## config.mk

```make
export PLATFORM = ihp-sg13g2
export DESIGN_NAME = ball_motion
export DESIGN_NICKNAME = d
export VERILOG_FILES = /design/src/rtl/game_pkg.sv /design/src/rtl/tick_divider.sv /design/src/rtl/ball_motion.sv
export SDC_FILE = /design/constraint.sdc
export NUM_CORES = 1
export LEC_CHECK = 0
export BUFFER_PORTS_ARGS = -buffer_cell sg13g2_buf_1
export CAP_MARGIN = 40
export CORE_MARGIN = 17
export CORE_UTILIZATION = 50
export CTS_CLUSTER_SIZE = 5
export DETAILED_ROUTE_END_ITERATION = 8
export MAX_ROUTING_LAYER = Metal4
export PLACE_DENSITY = 0.79
export SYNTH_ARGS = -nofsm -noshare
export SYNTH_HDL_FRONTEND = slang
export SYNTH_SLANG_ARGS = --single-unit
```

## constraint.sdc

```tcl
create_clock -name clk -period 3.3 [get_ports clk]
set_input_delay 0.165 -clock clk [delete_from_list [all_inputs] [get_ports clk]]
set_output_delay 0.165 -clock clk [all_outputs]
set_load 0.05 [all_outputs]
```

## src/rtl/game_pkg.sv

```systemverilog
// Playfield geometry and ball state encoding shared by the ball and paddle blocks.
package game_pkg;

    localparam int unsigned ScreenW  = 640;
    localparam int unsigned ScreenH  = 480;
    localparam int unsigned BallSize = 8;
    localparam int unsigned PaddleW  = 64;
    localparam int unsigned PaddleY  = 440;
    localparam int unsigned TickDiv  = 250000;

    typedef enum logic [1:0] {
        StIdle,
        StMoving,
        StMiss
    } ball_state_e;

endpackage

```

## src/rtl/tick_divider.sv

```systemverilog
// Modulo-Div step counter; tick is high during the last count of each period.
module tick_divider #(
    parameter int unsigned Div = 4
) (
    input  logic clk,
    input  logic reset,
    input  logic enable,
    input  logic clear,
    output logic tick
);

    localparam int unsigned CntW = (Div > 2) ? $clog2(Div) : 1;
    localparam logic [CntW-1:0] CntMax = CntW'(Div - 1);

    logic [CntW-1:0] cnt_q, cnt_d;

    assign tick = enable && (cnt_q == CntMax);

    always_comb begin
        cnt_d = cnt_q;
        if (clear) begin
            cnt_d = '0;
        end else if (enable) begin
            cnt_d = tick ? '0 : cnt_q + 1'b1;
        end
    end

    always_ff @(posedge clk or posedge reset) begin
        if (reset) begin
            cnt_q <= '0;
        end else begin
            cnt_q <= cnt_d;
        end
    end

endmodule

```

## src/rtl/ball_motion.sv

```systemverilog
// Breakout ball physics: serve from the paddle, wall/paddle reflection, miss detection.
module ball_motion
    import game_pkg::*;
#(
    parameter int unsigned SCREEN_W  = ScreenW,
    parameter int unsigned SCREEN_H  = ScreenH,
    parameter int unsigned BALL_SIZE = BallSize,
    parameter int unsigned PADDLE_W  = PaddleW,
    parameter int unsigned PADDLE_Y  = PaddleY,
    parameter int unsigned TICK_DIV  = TickDiv
) (
    input  logic       clk,
    input  logic       reset,
    input  logic       pause,
    input  logic       launch,
    input  logic [9:0] paddle_x,
    output logic [9:0] ball_x,
    output logic [9:0] ball_y,
    output logic       ball_active,
    output logic       hit,
    output logic       miss
);

    localparam logic [10:0] XMax    = 11'(SCREEN_W - BALL_SIZE);
    localparam logic [10:0] YMax    = 11'(SCREEN_H - BALL_SIZE);
    localparam logic [10:0] YRest   = 11'(PADDLE_Y - BALL_SIZE);
    localparam logic [10:0] SnapOff = 11'(PADDLE_W / 2 - BALL_SIZE / 2);
    localparam logic [10:0] XReset  = 11'(SCREEN_W / 2 - BALL_SIZE / 2);

    ball_state_e state_q, state_d;
    logic [9:0]  ball_x_q, ball_x_d, ball_y_q, ball_y_d;
    logic        dx_left_q, dx_left_d;  // 1: dx = -1
    logic        dy_up_q, dy_up_d;      // 1: dy = -1
    logic        active_q, active_d, hit_q, hit_d, miss_q, miss_d;
    logic        step, div_clear;
    logic [10:0] snap_x, bx, px;
    logic        overlap;

    tick_divider #(
        .Div(TICK_DIV)
    ) u_tick_divider (
        .clk   (clk),
        .reset (reset),
        .enable((state_q == StMoving) && !pause),
        .clear (div_clear),
        .tick  (step)
    );

    assign bx      = {1'b0, ball_x_q};
    assign px      = {1'b0, paddle_x};
    assign snap_x  = px + SnapOff;
    assign overlap = (bx + 11'(BALL_SIZE) > px) && (bx < px + 11'(PADDLE_W));

    always_comb begin
        state_d   = state_q;
        ball_x_d  = ball_x_q;
        ball_y_d  = ball_y_q;
        dx_left_d = dx_left_q;
        dy_up_d   = dy_up_q;
        hit_d     = 1'b0;
        miss_d    = 1'b0;
        div_clear = 1'b0;
        if (!pause) begin
            unique case (state_q)
                StIdle: begin
                    ball_x_d = snap_x[9:0];
                    ball_y_d = YRest[9:0];
                    if (launch) begin
                        state_d   = StMoving;
                        dx_left_d = 1'b0;
                        dy_up_d   = 1'b1;
                        div_clear = 1'b1;
                    end
                end
                StMoving: begin
                    if (step) begin
                        if (dy_up_q && ball_y_q == 10'd0) begin
                            dy_up_d  = 1'b0;
                            ball_y_d = 10'd1;
                        end else if (!dy_up_q && {1'b0, ball_y_q} == YRest && overlap) begin
                            dy_up_d  = 1'b1;
                            ball_y_d = ball_y_q - 10'd1;
                            hit_d    = 1'b1;
                        end else if (!dy_up_q && {1'b0, ball_y_q} == YMax) begin
                            miss_d  = 1'b1;
                            state_d = StMiss;
                        end else begin
                            ball_y_d = dy_up_q ? ball_y_q - 10'd1 : ball_y_q + 10'd1;
                        end
                        // A miss freezes the ball where it left the playfield.
                        if (!miss_d) begin
                            if (dx_left_q && ball_x_q == 10'd0) begin
                                dx_left_d = 1'b0;
                                ball_x_d  = 10'd1;
                            end else if (!dx_left_q && bx == XMax) begin
                                dx_left_d = 1'b1;
                                ball_x_d  = ball_x_q - 10'd1;
                            end else begin
                                ball_x_d = dx_left_q ? ball_x_q - 10'd1 : ball_x_q + 10'd1;
                            end
                        end
                    end
                end
                StMiss: begin
                    state_d   = StIdle;
                    ball_x_d  = snap_x[9:0];
                    ball_y_d  = YRest[9:0];
                    dx_left_d = 1'b0;
                    dy_up_d   = 1'b1;
                end
                default: state_d = StIdle;
            endcase
        end
        active_d = (state_d == StMoving);
    end

    always_ff @(posedge clk or posedge reset) begin
        if (reset) begin
            state_q   <= StIdle;
            ball_x_q  <= XReset[9:0];
            ball_y_q  <= YRest[9:0];
            dx_left_q <= 1'b0;
            dy_up_q   <= 1'b1;
            active_q  <= 1'b0;
            hit_q     <= 1'b0;
            miss_q    <= 1'b0;
        end else begin
            state_q   <= state_d;
            ball_x_q  <= ball_x_d;
            ball_y_q  <= ball_y_d;
            dx_left_q <= dx_left_d;
            dy_up_q   <= dy_up_d;
            active_q  <= active_d;
            hit_q     <= hit_d;
            miss_q    <= miss_d;
        end
    end

    assign ball_x      = ball_x_q;
    assign ball_y      = ball_y_q;
    assign ball_active = active_q;
    assign hit         = hit_q;
    assign miss        = miss_q;

endmodule

```

==> results of run 1 <==
-- worst max-delay path, cell delays in order (launching register included) --
cell	delay (ns)
dfrbpq_1	0.22
nand4_1	0.26
nor2_2	0.14
nand4_1	0.36
a221oi_1	0.46
buf_1	0.21
buf_1	0.19
o21ai_1	0.08
a22oi_1	0.09
-- metrics by stage --
step,area [sq um],hold slack (ns)
after floorplan,6780,0.272
after global placement,6720,0.295
after detailed placement,6720,0.296
after CTS,6870,0.177
after global routing,6870,0.176
final,6870,0.191
-- cell usage in the layout, fill, tap and decap left out, drive strengths merged, types with 10 or more instances in the layout --
master,netlist,final
nor4,11,11
nand2,44,44
nand4,15,15
xor2,15,15
nor2,47,47
a21oi,19,19
o21ai,60,60
a22oi,16,16
or2,11,11
buf,48,75
inv,28,31
xnor2,16,16
nor2b,11,11
nand3,29,29
a21o,10,10
nand2b,13,13
dfrbpq,45,45
nor3,16,16
and2,14,14
-- layout make-up --
cell class	instances	area, sq um
Clock buffer	9	131
Inverter	28	154
Timing Repair Buffer	66	479
Clock inverter	3	16.3
Multi-Input combinational cell	384	3880
Sequential cell	45	2200
Fill cell	795	6250
-- power groups by stage --
stage / clock (uW) / sequential (uW) / combinational [uW]
2_1_floorplan: 0 / 878 / 304
3_3_place_gp: 0 / 878 / 355
3_5_place_dp: 0 / 882 / 363
4_1_cts: 233 / 873 / 365
5_1_grt: 255 / 882 / 405
6_report: 229 / 874 / 366
-- worst paths after layout --
kind	from	to	slack [ns]
max	u_tick_divider.cnt_q[1]$_DFFE_PP0P_	ball_x[3]$_DFFE_PP1P_	1.15
min	pause	state_q[0]$_DFF_PP0_	0.19
max reg2reg	u_tick_divider.cnt_q[1]$_DFFE_PP0P_	ball_x[3]$_DFFE_PP1P_	1.15
min reg2reg	u_tick_divider.cnt_q[17]$_DFFE_PP0P_	u_tick_divider.cnt_q[17]$_DFFE_PP0P_	0.31
max in group asynchronous	reset	ball_y[4]$_DFFE_PP1P_	2.56
min in group asynchronous	reset	u_tick_divider.cnt_q[9]$_DFFE_PP0P_	0.20
-- layer usage --
layer / vias to the layer above / track usage (%) / wire (microns)
Metal4: 0 / 0.122 / 570
Metal1: 1838 / - / -
Metal5: - / - / 0
Metal2: 1603 / 20.9 / 6710
Metal3: 123 / 11.4 / 5240
-- kinds of logic after synthesis --
family / count (synthesis) / synth area share (%)
buf+inv: 76 / 10.2
flops: 45 / 32.5
simple gates: 234 / 32.0
compound gates: 112 / 16.7
xor+xnor: 31 / 6.64
mux: 7 / 1.90
-- registers in the layout (all words and copies together), names as in the netlist --
| register | count |
|---|---|
| ball_active | 1 |
| hit | 1 |
| ball_y | 10 |
| miss | 1 |
| u_tick_divider.cnt_q | 18 |
| dx_left_q | 1 |
| state_q | 2 |
| dy_up_q | 1 |
| ball_x | 10 |
==> impl_metrics.toml, run 1 <==
[pwr]
p_int_uw = 1050
power_frac_comb_pct = 24.9
power_density_mw_per_mm2 = 214
swShare_pct = 28.2
seq_power_share_pct = 59.5
clkPwrFrac_pct = 15.6
power_leakage_uw = 0.412
switchingPower_uw = 415
ir_drop_mv = 2.93
report.power.total_uw = 1470

[timing]
post-route-worst-setup-slack_ns = 1.15
maxSlewHeadroom_pct = 83.7
layout_min_cycle_time_ns = 2.15
finClkSkew_ns = 0.00615
max_freq_mhz = 466
rsz0062_at_grt = "no"
slew_viol_final = 0
final_hold_viol_count = 0
finalSetupViolations = 0
fin_tns_setup_ns = 0
fanout_violations = 0
worstMarginPinSlew_ns = 0.409
min_period_over_period_pct = 65.1

[yosys]
synth_area_leaders = "dfrbpq_1 33%, o21ai_1 8.0%, nor2_1 4.8%"
syn-num-nets = 519
synth-seq-area-share_pct = 32.5
yosysUniqueCellTypes = 39
netlist.area_leader.share_pct = 32.5
synth_cells = 505
synth_largest_area_cell = "dfrbpq_1"
netlist_area_sq_mm = 0.00678
syn_avg_cell_area_sq_um = 13.4
ys.flop_type = "dfrbpq_1"
yosys_warnings = 1
synth_top_cells_by_count = "60 x o21ai_1, 45 x dfrbpq_1, 45 x nor2_1"
ys_ff_latch = 45
yosysMostFrequentCell = "o21ai_1"

[cts]
cts_setup_buffers = 0
clk_pin_slew_worst_paths_ns = 0.05
clkSinkCount = 45
insertion_delay_ns = 0.23
cts_tree = "built"
ctsResizeCount = 0
h-tree-depth = 3
cts_buffers = 9
cts_hold_buf = 0
root_buffer = "buf_4"
clockBufferDepth = 2

[final_layout]
nets = 548
drive_gt1_share_pct = 4.86
final_cells = 535
post-route-util_pct = 52.3
area_growth_pct = 1.28
diodes = 0

[global_routing]
antenna_found_initial = 0
overflow = 0
grt_usage_pct = 10.8
grt_max_degree = 9
grt_pass1_vias = 3473
grt_pass1_wl_microns = 20900

[outcome]
outcome = "finished, final reports clean"

[die]
die_area_sq_mm = 0.0226
core_sq_mm = 0.0131
start_util_pct = 51.7
rows = 30
n_tap_cell = 0
die_h_microns = 150
fp.dieW_microns = 150
io_pins = 37

[critical_path]
start_kind = "flop"
arrival_ns = 2.25
critPathMaxFanout = 8
cp.required_ns = 3.40
r2r_cells = 8
end_kind = "flop"
worst-setup-path-type = "flop to flop"

[route]
route.antenna.remaining_nets = 0
drtPass1Iterations = 4
num_vias = 3564
wire_per_inst_microns = 23.4
routed_wirelength_microns = 12500
viasPerCell = 6.66
drtIter0Drc = 256
drc = 0

[placement]
globalplace.congestion = 0.586
hpwl_microns = 9930
placed_cells = 523
place_ws_ns = 1.18
portBuffers = 36

[min_path]
hp-class = "primary input to flop"
hold_depth = 2

[flow_run]
maxCapViolations = 0
No activity file was read; power rests on OpenSTA's default activity.
==> run 2, diff against run 1 <==
Clock period 3.3 ns to 2.15 ns, I/O delays scaled along.
==> run 2 against run 1 <==
Against the previous run: sequential power grew 53%; die area is the same; combinational power rose by 53%; first-iteration DRC count decreased by 12%; largest power group unchanged; register-to-register slack got worse by 0.76 ns; clock skew barely moved; worst hold slack got worse by 0.059 ns; clock power up 51%; total power is 53% higher.
==> impl_metrics.toml, run 2 (synthesized netlist as in run 1, its figures left out) <==
[outcome]
outcome = "finished, final reports clean"

[final_layout]
drive_gt1_share_pct = 4.83
final_cells = 538
top_register = "u_tick_divider.cnt_q"
final_common_cell = "buf_1"
area_growth_pct = 1.61
final_cell_mix = "69 x buf_1, 60 x o21ai_1, 45 x nor2_1, 45 x dfrbpq_1, 41 x nand2_1"
diodes = 0
final_area_sq_mm = 0.00689
largest_reg_flops = 18
nets = 551

[cts]
cts_setup_buffers = 0
ctsResizeCount = 0
root_buffer = "buf_4"
clkSinkCount = 45
clockBufferDepth = 2
cts_hold_buf = 0
insertion_delay_ns = 0.23
cts_tree = "built"
cts_buffers = 9
clk_pin_slew_worst_paths_ns = 0.05
h-tree-depth = 3

[critical_path]
r2r-end = "ball_x[8]$_DFFE_PP1P_"
critPathLaunch = "u_tick_divider.cnt_q[1]$_DFFE_PP0P_"
start_kind = "flop"
arrival_ns = 1.85
rrSetupSlack_ns = 0.40
end_kind = "flop"
cp.required_ns = 2.25
crit_path_end = "ball_x[8]$_DFFE_PP1P_"
r2r_cells = 7
critPathMaxFanout = 8
worst-setup-path-type = "flop to flop"
timing.rr.start = "u_tick_divider.cnt_q[1]$_DFFE_PP0P_"

[timing]
worstMarginPinSlew_ns = 0.358
hold_ws_ns = 0.132
layout_min_cycle_time_ns = 1.75
final_hold_viol_count = 0
fin_tns_setup_ns = 0
min_period_over_period_pct = 81.5
finalSetupViolations = 0
rsz0062_at_grt = "no"
fanout_violations = 0
finClkSkew_ns = 0.00582
max_freq_mhz = 570
slew_viol_final = 0
maxSlewHeadroom_pct = 85.7

[die]
rows = 30
core_sq_mm = 0.0131
fp.dieW_microns = 150
die_area_sq_mm = 0.0226
io_pins = 37
start_util_pct = 51.7
n_tap_cell = 0
die_h_microns = 150

[pwr]
seq_power_share_pct = 59.8
p_int_uw = 1620
power_density_mw_per_mm2 = 326
power_frac_comb_pct = 24.9
power_leakage_uw = 0.412
switchingPower_uw = 627
clkPwrFrac_pct = 15.4
ir_drop_mv = 1.98
swShare_pct = 27.9

[placement]
dpl_cell_area_sq_mm = 0.00674
hpwl_microns = 10000
placed_cells = 526
portBuffers = 36
globalplace.congestion = 0.580

[flow_run]
maxCapViolations = 0

[global_routing]
grt_pass1_wl_microns = 20900
overflow = 0
grt_pass1_vias = 3470
grt_usage_pct = 10.9
antenna_found_initial = 0
grt_max_degree = 9

[min_path]
hp-class = "primary input to asynchronous set/reset pin"

[route]
wire_per_inst_microns = 23.7
viasPerCell = 6.70
routed_wirelength_microns = 12700
num_vias = 3604
route.antenna.remaining_nets = 0
drtIter0Drc = 226
drtPass1Iterations = 5
drc = 0
[run 2: cell types whose count changed in the layout (fill, tap and decap cells not counted), sizes merged]
cell,delta
buf,+3
[run 2: metrics by stage]
step / setup WS [ns] / total power [uW] / util, %
2_1_floorplan: 0.655 / 1810 / -
3_3_place_gp: 0.524 / 1890 / 51.4
3_5_place_dp: 0.425 / 1910 / 51.4
4_1_cts: 0.401 / 2260 / 52.5
5_1_grt: 0.181 / 2360 / 52.5
6_report: 0.397 / 2250 / 52.5
[run 2: area by class of cell]
cell class | instances | area (sq um)
Clock buffer | 9 | 131
Sequential cell | 45 | 2200
Clock inverter | 3 | 16.3
Timing Repair Buffer | 69 | 501
Multi-Input combinational cell | 384 | 3880
Fill cell | 800 | 6230
Inverter | 28 | 154
[run 2: worst min-delay path by stage]
stage,end,depth (start not counted),startpoint,slack [ns]
floorplan,ball_x[1]$_DFFE_PP0P_,2,paddle_x[1],0.26
global placement,ball_x[2]$_DFFE_PP1P_,2,ball_x[2]$_DFFE_PP1P_,0.29
detailed placement,ball_x[2]$_DFFE_PP1P_,2,ball_x[2]$_DFFE_PP1P_,0.29
CTS,ball_x[1]$_DFFE_PP0P_,3,paddle_x[1],0.11
global route,ball_x[1]$_DFFE_PP0P_,3,paddle_x[1],0.13
finish,u_tick_divider.cnt_q[8]$_DFFE_PP0P_,2,reset,0.13
[run 2: worst max-delay path, stage by stage, from the launching register on]
cell and delay (ns):
dfrbpq_1 0.23, nand4_1 0.27, nor2_2 0.13, nand4_1 0.29, a221oi_1 0.31, buf_1 0.22, o21ai_1 0.08, a22oi_1 0.09
[run 2: power by group through the flow]
stage / Clock, uW / Combinational, uW / Sequential [uW]
final: 345 / 559 / 1340
after global routing: 393 / 613 / 1350
after CTS: 362 / 556 / 1340
after detailed placement: 0 / 553 / 1350
after global placement: 0 / 540 / 1350
after floorplan: 0 / 467 / 1350
[run 2: routing by layer]
layer   wire [microns]  track usage [%]
Metal2            6560             20.4
Metal3            5460             11.7
Metal4             720            0.224
Metal5               0                -
==> run 3, diff against run 2 <==
Settings changed: PLACE_DENSITY 0.79 to 0.82.
Clock period 2.15 ns to 1.53 ns, I/O delays scaled along.
==> run 3 against run 2 <==
Against the previous run: die area unchanged; critical path depth is 2 higher; register-to-register slack lost 0.32 ns; first-iteration DRC count increased by 31%; clock power grew 42%; total power up 44%; non-clock buffer count is 48 higher; highest routed layer unchanged.
==> impl_metrics.toml, run 3 (synthesized netlist as in run 1, its figures left out) <==
[outcome]
outcome = "finished, final reports clean"

[global_routing]
grt_max_degree = 9
overflow = 0
antenna_found_initial = 0
grt_pass1_vias = 3710
grt_usage_pct = 11.6
grt_pass1_wl_microns = 22200

[critical_path]
cp.required_ns = 1.63
arrival_ns = 1.55
crit_path_end = "ball_x[4]$_DFFE_PP1P_"
timing.rr.start = "u_tick_divider.cnt_q[2]$_DFFE_PP0P_"
start_kind = "flop"
worst-setup-path-type = "flop to flop"
rrSetupSlack_ns = 0.08
r2r-end = "ball_x[4]$_DFFE_PP1P_"
r2r_cells = 9
end_kind = "flop"
critPathMaxFanout = 7
critPathLaunch = "u_tick_divider.cnt_q[2]$_DFFE_PP0P_"

[cts]
h-tree-depth = 3
root_buffer = "buf_4"
clk_pin_slew_worst_paths_ns = 0.05
cts_hold_buf = 0
clockBufferDepth = 2
cts_buffers = 9
cts_tree = "built"
insertion_delay_ns = 0.24
clkSinkCount = 45

[final_layout]
final_cell_mix = "109 x buf_1, 60 x o21ai_1, 45 x nor2_1, 41 x nand2_1, 37 x dfrbpq_1"
final_common_cell = "buf_1"
area_growth_pct = 7.41
layout.area.seq_sq_mm = 0.00222
largest_reg_flops = 18
top_register = "u_tick_divider.cnt_q"
drive_gt1_share_pct = 7.85
diodes = 0
final_area_sq_mm = 0.00728
nets = 599
final_cells = 586
fillers = 754
multi_input_area_sq_mm = 0.00390

[route]
route.antenna.remaining_nets = 0
drtIter0Drc = 295
metal2_length_microns = 6810
dr_wl_metal3_microns = 5750
drtPass1Iterations = 4
routed_wirelength_microns = 13600
dr_wl_metal4_microns = 1080
wire_per_inst_microns = 23.3
viasPerCell = 6.74
num_vias = 3947
drc = 0

[die]
n_tap_cell = 0
rows = 30
die_h_microns = 150
die_area_sq_mm = 0.0226
start_util_pct = 51.7
core_sq_mm = 0.0131
io_pins = 37
fp.dieW_microns = 150

[pwr]
ir_drop_mv = 4.25
power_leakage_uw = 0.394
power_density_mw_per_mm2 = 445

[timing]
worstMarginPinSlew_ns = 0.289
finalSetupViolations = 0
fanout_violations = 0
layout_min_cycle_time_ns = 1.45
finClkSkew_ns = 0.0130
final_hold_viol_count = 0
slew_viol_final = 0
maxSlewHeadroom_pct = 88.5
min_period_over_period_pct = 95.0
max_freq_mhz = 688

[placement]
dpl_cell_area_sq_mm = 0.00694
portBuffers = 36
hpwl_microns = 10500
placed_cells = 552
globalplace.congestion = 0.612

[min_path]
hp-class = "primary input to asynchronous set/reset pin"

[flow_run]
maxCapViolations = 0
[run 3: changes by cell type in the layout (fill, tap and decap cells not counted), moves of 8 or more]
| cell | before | now |
|---|---|---|
| buf_1 | 69 | 109 |
| buf_2 | 0 | 8 |
| dfrbpq_1 | 45 | 37 |
| dfrbpq_2 | 0 | 8 |
[run 3: worst max-delay path: stages, from the launching register on]
cell      delay [ns]
dfrbpq_1        0.21
nand4_1         0.19
nor2_2          0.11
nand4_1         0.14
buf_2           0.13
a21oi_2         0.09
o21ai_1         0.07
buf_1           0.15
a21o_1          0.14
a22oi_1         0.10
[run 3: layer usage]
metal   GRT usage [%]  vias to the layer above  share of wire, %
Metal4         0.0408                        0               7.9
Metal1              -                     1940                 -
Metal3           12.8                      223                42
Metal5              -                        -                 0
Metal2           21.5                     1784                50
[run 3: how the worst min path moves through the flow]
stage	endpoint	slack [ns]
4_1_cts	u_tick_divider.cnt_q[0]$_DFFE_PP0P_	0.06
3_5_place_dp	u_tick_divider.cnt_q[17]$_DFFE_PP0P_	0.29
6_report	u_tick_divider.cnt_q[0]$_DFFE_PP0P_	0.07
2_1_floorplan	ball_x[1]$_DFFE_PP0P_	0.23
5_1_grt	u_tick_divider.cnt_q[0]$_DFFE_PP0P_	0.06
3_3_place_gp	u_tick_divider.cnt_q[17]$_DFFE_PP0P_	0.30
[run 3: repair_timing]
item                       in CTS  in global routing
setup buffers                   0                 22
setup endpoints to repair       0                 20
gates resized for setup         0                 13
[run 3: through the flow]
step	setup TNS [ns]	utilization [%]	setup slack, ns	total power (uW)	hold slack (ns)
floorplan	0	-	0.0351	2550	0.231
global placement	0	52.9	0.0999	2680	0.295
detailed placement	0	52.9	0.0289	2720	0.292
CTS	0	54.0	0.00591	3210	0.0601
global route	-0.549	55.5	-0.0687	3400	0.0597
finish	0	55.5	0.0769	3240	0.0702
[run 3: area by class of cell]
class                           instances  area share, %
Clock inverter                          3          0.224
Multi-Input combinational cell        384           53.5
Timing Repair Buffer                  117           11.9
Inverter                               28           2.12
Sequential cell                        45           30.5
Clock buffer                            9           1.79
[run 3: report_power, final]
part           total (uW)  switching, uW  internal, uW
clock                 491            269           222
combinational         864            542           322
sequential           1880            107          1780
total                3240            918          2320
